### src/rtl/verinject_injection_sequencer.sv
// Drives the shared injector-state bus from an in-order (cycle, bit) schedule.
// One code per edge: clear request, scheduled fire, or idle.
module verinject_injection_sequencer #(
    parameter int FIFO_DEPTH = 8,
    parameter int CYCLE_W    = 32
) (
    input  logic                        clock,
    input  logic                        reset,
    input  logic                        run,
    input  logic                        sched_valid,
    output logic                        sched_ready,
    input  logic [CYCLE_W-1:0]          sched_cycle,
    input  logic [31:0]                 sched_bit,
    input  logic                        clear_req,
    output logic [CYCLE_W-1:0]          cycle_count,
    output logic [$clog2(FIFO_DEPTH):0] fifo_count,
    output logic [31:0]                 verinject__injector_state,
    output logic                        missed,
    output logic                        bad_entry,
    output logic [15:0]                 inject_count
);
    localparam int AW = $clog2(FIFO_DEPTH);
    localparam logic [31:0]        CODE_IDLE  = 32'hFFFF_FFFF;
    localparam logic [31:0]        CODE_CLEAR = 32'hFFFF_FFFE;
    localparam logic [AW:0]        CNT_ONE    = 1;
    localparam logic [AW-1:0]      PTR_ONE    = 1;
    localparam logic [CYCLE_W-1:0] CYC_ONE    = 1;

    logic [CYCLE_W-1:0] mem_cycle [FIFO_DEPTH];
    logic [31:0]        mem_bit   [FIFO_DEPTH];
    logic [AW-1:0]      wr_ptr;
    logic [AW-1:0]      rd_ptr;
    logic [AW:0]        count_next;
    logic [31:0]        state_next;
    logic [CYCLE_W-1:0] head_cycle;
    logic [31:0]        head_bit;
    logic               push;
    logic               store;
    logic               not_empty;
    logic               fire;
    logic               stale;
    logic               pop;

    // Count never exceeds FIFO_DEPTH (a power of two), so the top bit means full.
    assign sched_ready = ~fifo_count[AW];
    assign push        = sched_valid && sched_ready;
    assign store       = push && (sched_bit < CODE_CLEAR);
    assign not_empty   = (fifo_count != '0);
    assign head_cycle  = mem_cycle[rd_ptr];
    assign head_bit    = mem_bit[rd_ptr];

    // A clear request blocks any pop that edge; the blocked head goes stale next edge.
    assign fire  = !clear_req && run && not_empty && (head_cycle == cycle_count);
    assign stale = !clear_req && run && not_empty && (head_cycle <  cycle_count);
    assign pop   = fire || stale;

    always_comb begin
        count_next = fifo_count;
        if (store && !pop) begin
            count_next = fifo_count + CNT_ONE;
        end else if (!store && pop) begin
            count_next = fifo_count - CNT_ONE;
        end
    end

    always_comb begin
        state_next = CODE_IDLE;
        if (clear_req) begin
            state_next = CODE_CLEAR;
        end else if (fire) begin
            state_next = head_bit;
        end
    end

    always_ff @(posedge clock) begin
        if (store) begin
            mem_cycle[wr_ptr] <= sched_cycle;
            mem_bit[wr_ptr]   <= sched_bit;
        end
    end

    always_ff @(posedge clock or posedge reset) begin
        if (reset) begin
            cycle_count               <= '0;
            fifo_count                <= '0;
            wr_ptr                    <= '0;
            rd_ptr                    <= '0;
            verinject__injector_state <= CODE_IDLE;
            missed                    <= 1'b0;
            bad_entry                 <= 1'b0;
            inject_count              <= '0;
        end else begin
            fifo_count                <= count_next;
            verinject__injector_state <= state_next;
            if (run) begin
                cycle_count <= cycle_count + CYC_ONE;
            end
            if (store) begin
                wr_ptr <= wr_ptr + PTR_ONE;
            end
            if (pop) begin
                rd_ptr <= rd_ptr + PTR_ONE;
            end
            if (push && !store) begin
                bad_entry <= 1'b1;
            end
            if (stale) begin
                missed <= 1'b1;
            end
            if (fire && (inject_count != 16'hFFFF)) begin
                inject_count <= inject_count + 16'd1;
            end
        end
    end
endmodule

### config.mk
export PLATFORM = asap7
export DESIGN_NAME = verinject_injection_sequencer
export DESIGN_NICKNAME = d
export VERILOG_FILES = /design/src/rtl/verinject_injection_sequencer.sv
export SDC_FILE = /design/constraint.sdc
export NUM_CORES = 1
export LEC_CHECK = 0
export BUFFER_PORTS_ARGS = -buffer_cell BUFx2_ASAP7_75t_R
export CORE_AREA = 2 2 27.8 28
export CORNER = TC
export DETAILED_ROUTE_END_ITERATION = 8
export DIE_AREA = 0 0 29.8 30
export GPL_ROUTABILITY_DRIVEN = 0
export GPL_TIMING_DRIVEN = 0
export PLACE_DENSITY = 0.88
export SETUP_SLACK_MARGIN = 5.0
export SYNTH_ARGS = -nofsm -noshare
export SYNTH_HDL_FRONTEND = slang
export SYNTH_SLANG_ARGS = --single-unit
### constraint.sdc
# times in ps, capacitances in fF
create_clock -name clock -period 765 [get_ports clock]
set_input_delay 38.25 -clock clock [delete_from_list [all_inputs] [get_ports clock]]
set_output_delay 38.25 -clock clock [all_outputs]
set_load 5 [all_outputs]
==> results of run 1 <==
[registers in the layout, indices dropped and copies added (netlist names), 3 cells and up]
signal and flops:
fifo_count 4, cycle_count 32, mem_bit 256, inject_count 16, verinject__injector_state 32, wr_ptr 3
mem_cycle 256, rd_ptr 3
[critical path: stages (launching register included)]
cell	delay (ps)
DFFASRHQNx1	61
BUFx6f	27
BUFx4f	28
BUFx3	35
OA211x2	39
OR3x1	42
AO21x1	32
AOI22x1	22
AND4x1	44
AND3x1	40
AO22x1	50
OA21x2	45
NAND2x1	16
FAx1	33
NOR2x1	18
OA211x2	37
AO21x1	24
XNOR2x2	29
[logic make-up (layout without fill, tap and decap cells)]
kind of cell             after synthesis  after routing  synth area share [%]
adder cells (fa/ha/maj)                6              6                 0.212
other                                  1             92                0.0108
buffers and inverters                491            904                  7.57
AO/OA/AOI/OAI                        849            849                  20.8
AND/OR/NAND/NOR                     1105           1105                  24.2
flip-flops                           604            604                  45.3
XOR/XNOR                              48             48                  1.90
[power breakdown]
| part | switching, mW | leakage, nW | total, mW | internal, mW |
|---|---|---|---|---|
| sequential | 0.372 | 135 | 2.10 | 1.72 |
| combinational | 1.17 | 201 | 2.40 | 1.23 |
| clock | 0.327 | 19.3 | 0.657 | 0.330 |
| total | 1.87 | 355 | 5.15 | 3.28 |
[timing repair]
action	in CTS	in global routing
hold buffers	214	16
hold endpoints to repair	549	109
setup buffers	0	0
gates resized for setup	0	0
[cell type report]
class | count | area, um^2 | share of cell area (%)
Buffer | 244 | 19.9 | 4.35
Tap cell | 238 | 6.94 | 1.52
Tie cell | 92 | 4.02 | 0.880
Timing Repair Buffer | 356 | 26.6 | 5.81
Clock inverter | 9 | 1.02 | 0.223
Sequential cell | 604 | 184 | 40.3
Clock buffer | 48 | 11.9 | 2.61
Inverter | 247 | 10.9 | 2.39
Multi-Input combinational cell | 2008 | 192 | 41.9
[per-layer routing]
metal | routed length, um | track usage (%) | vias to the layer above | share of wire, %
M1 | - | - | 11119 | -
M2 | 3250 | 30.2 | 16411 | 31
M3 | 5260 | 29.3 | 2882 | 49
M4 | 1770 | 4.14 | 340 | 17
M5 | 322 | 2.52 | 14 | 3.0
M6 | 11 | 0.0404 | 4 | 0.10
M7 | 24 | 0.168 | - | 0.23
[cells in the final DEF (no fill, tap or decap), types with 9 or more instances in the layout]
cell | synthesis | final
AO21x1 | 560 | 560
AND2x2 | 24 | 24
NOR2x1 | 524 | 524
NAND2x1 | 350 | 350
OA211x2 | 160 | 160
BUFx3 | 10 | 10
AO33x2 | 47 | 47
OA21x2 | 23 | 23
OR3x1 | 122 | 122
AND3x1 | 10 | 10
AND4x1 | 23 | 23
OAI21x1 | 36 | 36
XNOR2x2 | 45 | 45
DFFHQNx1 | 512 | 512
OR4x1 | 11 | 11
DFFASRHQNx1 | 92 | 92
INVx1 | 244 | 243
OR2x2 | 17 | 17
BUFx16f | 0 | 29
TIEHIx1 | 1 | 92
BUFx2 | 212 | 573
BUFx4f | 8 | 11
BUFx6f | 9 | 9
[stage by stage]
stage,power (mW),std cells,util (%)
floorplan,4.07,3195,-
global placement,4.36,3557,64.7
detailed placement,4.41,3559,64.8
CTS,5.10,3830,69.2
global route,5.26,3846,69.3
finish,5.15,3846,69.3
[worst paths after layout]
check | start | end | depth (start not counted)
worst max-delay path | rd_ptr[1] | fifo_count[2] | 17
worst min-delay path | sched_bit[9] | mem_bit[3][9] | 4
worst max register to register | rd_ptr[1] | fifo_count[2] | 17
worst min register to register | bad_entry | bad_entry | 1
max in group asynchronous | reset | verinject__injector_state[6] | 8
min in group asynchronous | reset | inject_count[8] | 7
==> out/metrics.yaml, run 1 <==
netlist_instances: 3104
peakVddDrop_v: 0.00442
place_area_um2: 427
via_count: 30770
crit_required_ps: 849
grt_start_max_net_pins: 38
arrival_ps: 737
syn_area_per_cell_um2: 0.131
leakage_nw: 355
postSynth.asyncResetShare_pct: 15.2
cts_sinks: 604
rsz0062_at_grt: "false"
totalWireLength_um: 10600
cp-end-kind: "register"
synth_largest_area_cell: "DFFHQNx1"
drtIter0Drc: 775
finalSetupViolCount: 0
synth_cell_types: 46
crit_type: "register to register"
layout.nets: 3654
yosysMostFrequentCell: "AO21x1"
coreArea_um2: 659
ctsHtreeMaxLevel: 1
num_rows: 95
initial_core_util_pct: 61.7
worst-r2r-setup-slack_ps: 111
hold_class: "primary input to register"
critPathMaxFanout: 10
failed_checks: "negative hold slack"
track_usage_pct: 13.7
ys_ff_latch: 604
cts_tree: "done"
drcViolationCount: 0
fmax_mhz: 1530
dp_hpwl_um: 7460
grt_pass1_wl_um: 15700
final.setup.tns_ps: 0
slew_headroom_pct: 48.2
report.final.slew_viol_count: 0
syn-cell-area_um2: 407
outcome: "complete, but fails checks"
fin_crit_sh_pct: 85.4
hold_viol: 3
clk_pin_slew_ps: 21
synth-seq-area-share_pct: 45.3
grt_pass1_vias: 27947
yosysWarnings: 1
clockBufferDepth: 3
dp_slack_ps: 123
clockRootBuffer: "BUFx8"
n_antenna_cell: 0
wl_per_cell_um: 2.76
fillers: 2982
final.min_clock_period_ps: 654
worstMarginPinSlew_ps: 166
route.detailed.vias_per_inst: 8.00
final_cell_area_um2: 457
synth_top_flop_cell: "DFFHQNx1"
grt_overflow: 0
dieWidth_um: 29.8
insertion_delay_ps: 121
synth_common_cells: "560 x AO21x1, 524 x NOR2x1, 512 x DFFHQNx1"
drive_gt1_share_pct: 27.5
area_growth_syn_to_layout_pct: 12.4
pwr_density_cell_nw_per_um2: 11300
synth_area_leaders: "DFFHQNx1 37%, AO21x1 12%, NOR2x1 11%"
io_pins: 156
io_buffers: 124
cts_made_buffers: 31
worst_slack_ps: 111
dieArea_um2: 894
antenna_left: 0
synth_top_area_share_pct: 36.7
fin_skew_ps: 25.7
first_pass_iters: 5
cp-start-kind: "register"
die_h_um: 30
drv_cap: 0
holdWs_ps: -0.468
Note: power is estimated with default switching activity, not from simulation.
==> run 2: changes to the inputs <==
- REMOVE_ABC_BUFFERS: unset -> 1
==> out/metrics.yaml, run 2 (synthesis results as in run 1) <==
hold_class: "primary input to register"  # unchanged
cp-start-kind: "register"  # unchanged
drv_cap: 0  # unchanged
totalWireLength_um: 9100  # was 10600 um
report.final.slew_viol_count: 0  # unchanged
outcome: "finished, final reports clean"  # was complete, but fails checks
worstMarginPinSlew_ps: 208  # was 166 ps
drcViolationCount: 0  # unchanged
n_antenna_cell: 0  # unchanged
grt_pass1_wl_um: 14000  # was 15700 um
grt_start_max_net_pins: 72  # was 38
clockRootBuffer: "BUFx8"  # unchanged
hold_viol: 0  # was 3
finalSetupViolCount: 0  # unchanged
final.setup.tns_ps: 0  # unchanged
route.detailed.vias_per_inst: 7.66  # was 8.00
arrival_ps: 834  # was 737 ps
final_cell_mix: "560 x AO21x1, 524 x NOR2x1, 512 x DFFHQNx1"  # was 573 x BUFx2, 560 x AO21x1, 524 x NOR2x1
initial_core_util_pct: 61.7  # unchanged
first_pass_iters: 6  # was 5
dr_wl_m3_um: 4760  # was 5260 um
dp_hpwl_um: 6070  # was 7460 um
slew_headroom_pct: 35.0  # was 48.2%
wl_m2_um: 2940  # was 3250 um
antenna_left: 0  # unchanged
ctsHtreeMaxLevel: 1  # unchanged
track_usage_pct: 11.7  # was 13.7%
via_count: 29240  # was 30770
holdWs_ps: 5.94  # was -0.468 ps
num_rows: 95  # unchanged
critPathMaxFanout: 16  # was 10
insertion_delay_ps: 112  # was 121 ps
wl_per_cell_um: 2.38  # was 2.76 um
cts_tree: "done"  # unchanged
cp-end-kind: "register"  # unchanged
top_layer_used: "M6"  # was M7
leakage_nw: 390  # was 355 nW
io_pins: 156  # unchanged
reg_top3: "mem_bit x256, mem_cycle x256"  # unchanged
cts_made_buffers: 31  # unchanged
io_buffers: 155  # was 124
dieArea_um2: 894  # unchanged
cts_sinks: 604  # unchanged
routed-wl-m4_um: 1170  # was 1770 um
fmax_mhz: 1340  # was 1530 MHz
fin_crit_sh_pct: 97.4  # was 85.4%
rsz0062_at_grt: "false"  # unchanged
grt_overflow: 0  # unchanged
drtIter0Drc: 809  # was 775
drive_gt1_share_pct: 27.0  # was 27.5%
crit_type: "register to register"  # unchanged
fin_skew_ps: 14.3  # was 25.7 ps
grt_pass1_vias: 27171  # was 27947
layout.nets: 3625  # was 3654
clockBufferDepth: 3  # unchanged
peakVddDrop_v: 0.00462  # was 0.00442 V
die_h_um: 30  # unchanged
clk_pin_slew_ps: 24  # was 21 ps
coreArea_um2: 659  # unchanged
area_growth_syn_to_layout_pct: 15.5  # was 12.4%
dieWidth_um: 29.8  # unchanged
final.min_clock_period_ps: 745  # was 654 ps
mostFrequentLayoutCell: "AO21x1"  # was BUFx2
pwr_density_cell_nw_per_um2: 11100  # was 11300 nW/um^2
crit_required_ps: 854  # was 849 ps
[run 2: cell count changes in the layout (fill, tap and decap cells not counted), sizes merged]
cell,previous run,this run
NOR2,524,526
BUF,648,614
AND2,26,27
CKINVDC,1,2
NAND2,351,353
[run 2: routing by layer]
layer	track usage, %	up-vias
M2	26.3	15751
M3	26.1	2203
M1	-	11067
M6	0	0
M7	0	-
M5	1.86	6
M4	2.26	213
[run 2: worst max-delay path, stage by stage, from the launching register on]
cell,delay (ps)
DFFASRHQNx1,67
BUFx6f,27
BUFx6f,25
BUFx10,30
BUFx10,30
BUFx6f,26
BUFx6f,28
AND2x6,33
OA211x2,44
AOI21x1,22
AND3x1,29
OA211x2,29
AND4x2,41
AND3x4,39
AO22x2,37
OA21x2,35
NAND2x1,15
FAx1,35
NOR2x1,20
OA211x2,38
AO21x1,24
XNOR2x2,29
[run 2: cell type report]
class / instances / area [um^2]
flip-flops and latches: 604 / 184
fillers: 2772 / 190
clock buffers: 48 / 13.4
well taps: 238 / 6.94
repair buffers: 566 / 55.9
multi-input cells: 2013 / 193
tie cells: 92 / 4.02
clock inverters: 10 / 1.50
inverters: 247 / 11.0
[run 2: worst paths after layout]
path,startpoint,end,slack [ps],cells past startpoint
worst max register to register,rd_ptr[1],fifo_count[2],20,21
max in group asynchronous,reset,verinject__injector_state[13],657,6
worst max-delay path,rd_ptr[1],fifo_count[2],20,21
worst min-delay path,run,cycle_count[1],6,5
min in group asynchronous,reset,inject_count[12],9,6
worst min register to register,missed,missed,60,1
[run 2: power by group]
group | total, mW | switching (mW) | leakage [nW] | internal [mW]
Sequential | 2.10 | 0.376 | 135 | 1.72
Combinational | 2.42 | 1.10 | 233 | 1.32
Clock | 0.712 | 0.334 | 22.3 | 0.378
Total | 5.23 | 1.81 | 390 | 3.42
[run 2: what timing repair did]
item,4_1_cts,5_1_grt
hold endpoints to repair,544,0
cloned,3,2
gates resized for setup,7,2
setup buffers,3,12
hold buffers,270,0
setup endpoints to repair,21,2
pin swaps,4,4
[run 2: metrics by stage]
step / util, % / total power, mW / cells / cell area [um^2] / setup WS (ps)
global route: 71.2 / 5.38 / 3818 / 470 / 7.34
CTS: 71.0 / 5.19 / 3804 / 468 / 6.46
floorplan: - / 4.19 / 2951 / 391 / -1193
detailed placement: 65.6 / 4.40 / 3470 / 433 / -149
global placement: 62.0 / 4.27 / 3344 / 409 / -1818
finish: 71.2 / 5.23 / 3818 / 470 / 19.8
==> run 3: changes to the inputs <==
- ABC_AREA: unset -> 1
- CORE_AREA: 2 2 27.8 28 -> 2 2 30.7 30.9
- CTS_CLUSTER_DIAMETER: unset -> 50
- DIE_AREA: 0 0 29.8 30 -> 0 0 32.7 32.9
- PLACE_DENSITY: 0.88 -> 0.8
==> out/metrics.yaml, run 3 <==
outcome: "finished, final reports clean"  # unchanged
cp_slowest_stage_delay_ps: 66  # was 67 ps
synth-compound-area-share_pct: 27.2  # was 20.8%
rsz0062_at_grt: "false"  # unchanged
wl_per_cell_um: 2.47  # was 2.38 um
r2r_end: "fifo_count[2]"  # unchanged
slowest_stage: "DFFASRHQNx1"  # unchanged
holdWs_ps: 6.96  # was 5.94 ps
grt_pass1_vias: 27965  # was 27171
syn-cell-area_um2: 448  # was 407 um^2
dieArea_um2: 1080  # was 894 um^2
report.final.slew_viol_count: 0  # unchanged
wl_m2_um: 3740  # was 2940 um
switching_power_mw: 0.414  # was 1.81 mW
pwr_density_cell_nw_per_um2: 3440  # was 11100 nW/um^2
yosysMostFrequentCell: "NAND2x1"  # was AO21x1
via_count: 31033  # was 29240
intPower_mw: 1.32  # was 3.42 mW
cp-start-kind: "register"  # unchanged
route.detailed.vias_per_inst: 7.68  # was 7.66
hold_viol: 0  # unchanged
peakVddDrop_v: 0.00171  # was 0.00462 V
dr_wl_m3_um: 4910  # was 4760 um
clk_pin_slew_ps: 17  # was 24 ps
io_buffers: 155  # unchanged
worst-r2r-setup-slack_ps: 30  # was 20 ps
worst_hold_startpoint: "sched_bit[21]"  # was run
utilization_pct: 61.6  # was 71.2%
reg_top3: "mem_bit x256, mem_cycle x256"  # unchanged
initial_core_util_pct: 54.7  # was 61.7%
mostFrequentLayoutCell: "NAND2x1"  # was AO21x1
totalWireLength_um: 9980  # was 9100 um
postSynth.asyncResetShare_pct: 15.2  # unchanged
fin_total_pwr_mw: 1.74  # was 5.23 mW
cts_tree: "done"  # unchanged
final.min_clock_period_ps: 735  # was 745 ps
crit_required_ps: 841  # was 854 ps
routed-wl-m4_um: 1120  # was 1170 um
cp_top_family: "simple AND/OR/NAND/NOR gates"  # was compound AO/OA/AOI/OAI gates
cts_sinks: 604  # unchanged
leakage_nw: 572  # was 390 nW
layout.nets: 3819  # was 3625
drive_gt1_share_pct: 30.8  # was 27.0%
power.share.combinational_pct: 6.6  # was 46.3%
synth_cell_types: 40  # was 46
insertion_delay_ps: 96  # was 112 ps
cp-startpoint: "rd_ptr[0]"  # was rd_ptr[1]
yosys.area_share.adder_pct: 0.0455  # was 0.212%
first_pass_iters: 4  # was 6
synth_largest_area_cell: "DFFHQNx1"  # unchanged
dieWidth_um: 32.7  # was 29.8 um
synth_common_cells: "562 x NAND2x1, 512 x DFFHQNx1, 443 x OA21x2"  # was 560 x AO21x1, 524 x NOR2x1, 512 x DFFHQNx1
crit_type: "register to register"  # unchanged
seqPwrFrac_pct: 52.7  # was 40.1%
io_pins: 156  # unchanged
whs_path_depth: 4  # was 5
syn_area_per_cell_um2: 0.131  # about the same
synth-seq-area-share_pct: 41.1  # was 45.3%
grt_overflow: 0  # unchanged
dp_slack_ps: -38.5  # was -149 ps
synth_top_flop_cell: "DFFHQNx1"  # unchanged
cts_made_buffers: 34  # was 31
switching_share_pct: 23.8  # was 34.6%
critPathMaxFanout: 72  # was 16
track_usage_pct: 10.9  # was 11.7%
ctsHtreeMaxLevel: 2  # was 1
synth_top_area_share_pct: 33.3  # was 36.7%
fin_skew_ps: 10.8  # was 14.3 ps
grt_start_max_net_pins: 77  # was 72
clockRootBuffer: "BUFx8"  # unchanged
coreArea_um2: 819  # was 659 um^2
hold_class: "primary input to register"  # unchanged
worst_slack_ps: 29.6  # was 19.8 ps
drv_cap: 0  # unchanged
die_h_um: 32.9  # was 30 um
cpMostUsedCell: "NAND2x1"  # was BUFx6f
critPathBufInv: 7  # was 6
timing.rr.start: "rd_ptr[0]"  # was rd_ptr[1]
slew_headroom_pct: 26.3  # was 35.0%
grt_pass1_wl_um: 15300  # was 14000 um
r2r_cells: 23  # was 21
fmax_mhz: 1360  # was 1340 MHz
path_cells: "BUFx10, BUFx10, BUFx10, INVx8, BUFx24, NOR2x2, BUFx6f, NAND2x1, AND3x1, OAI21x1, NAND2x1, NOR2x1, NAND2x1, NOR3x1, NAND2x1, NOR2x2, AOI21x1, NAND2x2, FAx1, INVx1, NAND3x1, NAND3x1, NAND2x1"  # was BUFx6f, BUFx6f, BUFx10, BUFx10, BUFx6f, BUFx6f, AND2x6, OA211x2, AOI21x1, AND3x1, OA211x2, AND4x2, AND3x4, AO22x2, OA21x2, NAND2x1, FAx1, NOR2x1, OA211x2, AO21x1, XNOR2x2
final_cell_mix: "562 x NAND2x1, 512 x DFFHQNx1, 443 x OA21x2"  # was 560 x AO21x1, 524 x NOR2x1, 512 x DFFHQNx1
arrival_ps: 811  # was 834 ps
yosysWarnings: 1  # unchanged
drtIter0Drc: 626  # was 809
n_antenna_cell: 0  # unchanged
ys_ff_latch: 604  # unchanged
clkPwrFrac_pct: 40.8  # was 13.6%
clockBufferDepth: 3  # unchanged
synth_area_leaders: "DFFHQNx1 33%, NAND2x1 11%, OA21x2 10%"  # was DFFHQNx1 37%, AO21x1 12%, NOR2x1 11%
fin_crit_sh_pct: 96.1  # was 97.4%
yosys.area_share.simple_pct: 22.1  # was 24.2%
netlist_instances: 3411  # was 3104
drcViolationCount: 0  # unchanged
cp-end-kind: "register"  # unchanged
fillers: 3994  # was 2772
antenna_left: 0  # unchanged
worstMarginPinSlew_ps: 236  # was 208 ps
finalSetupViolCount: 0  # unchanged
synth-xor-area-share_pct: 2.22  # was 1.90%
area_growth_syn_to_layout_pct: 12.5  # was 15.5%
synth_comb_area_leader: "compound AO/OA/AOI/OAI gates"  # was simple AND/OR/NAND/NOR gates
min_to: "mem_bit[3][21]"  # was cycle_count[1]
dp_hpwl_um: 6810  # was 6070 um
num_rows: 106  # was 95
## run 3: cell count changes in the layout (fill, tap and decap cells not counted), sizes merged, moves of 109 or more
cell   previous run  this run
OR3             123        14
OAI21            36       184
OA21             23       443
NAND2           353       568
NOR2            526       266
AOI21             8       201
OA211           160         0
AO21            560       264
## run 3: metal layers
| metal | GRT usage (%) | share of wire, % |
|---|---|---|
| M7 | 0 | 0 |
| M6 | 0 | 0 |
| M5 | 1.69 | 2.2 |
| M4 | 1.93 | 11 |
| M3 | 22.7 | 49 |
| M2 | 26.7 | 37 |
## run 3: tightest hold or removal path: stages
cell and delay, ps:
BUFx2 15, BUFx2 23, AND3x1 19, AO21x1 17
## run 3: area by class of cell
| class | instances | area, um^2 | area share [%] |
|---|---|---|---|
| clock inverter | 7 | 0.977 | 0.194 |
| multi-input combinational | 2301 | 231 | 45.9 |
| timing repair buffer | 470 | 51.5 | 10.2 |
| sequential | 604 | 184 | 36.5 |
| clock buffer | 55 | 13.5 | 2.67 |
| tap | 266 | 7.76 | 1.54 |
| inverter | 246 | 11.1 | 2.20 |
| tie | 92 | 4.02 | 0.798 |
## run 3: worst max path at each step
stage | slack, ps | end | depth (start not counted)
after floorplan | -1334 | fifo_count[2] | 18
after global placement | -2287 | fifo_count[2] | 18
after detailed placement | -39 | fifo_count[2] | 24
after CTS | 12 | fifo_count[2] | 23
after global routing | 9 | inject_count[7] | 21
final | 30 | fifo_count[2] | 23
## run 3: cells by family after synthesis
logic type | count (synthesis)
xor+xnor | 62
compound gates | 1151
buf+inv | 506
flops | 604
simple gates | 1086
fa+ha+maj | 1
other cells | 1
## run 3: timing repair
| action | in CTS | in global routing |
|---|---|---|
| setup buffers | 4 | 8 |
| endpoints found under the hold margin | 539 | 0 |
| resized for setup | 1 | 1 |
| cloned | 1 | 0 |
| pin swaps | 2 | 2 |
| setup endpoints to repair | 15 | 15 |
| hold buffers | 163 | 0 |
## run 3: through the flow
step	TNS, ps	instances	instance area [um^2]
3_3_place_gp	-338703	3663	449
4_1_cts	0	4033	504
2_1_floorplan	-107040	3242	430
5_1_grt	0	4041	504
3_5_place_dp	-152	3803	477
6_report	0	4041	504
## run 3: power by group through the flow
stage,clock network [mW],registers [mW],logic [mW]
4_1_cts,0.708,0.916,0.114
6_report,0.708,0.915,0.114
3_3_place_gp,0,0.944,0.0958
2_1_floorplan,0,0.943,0.0632
3_5_place_dp,0,0.944,0.0981
5_1_grt,0.734,0.913,0.119
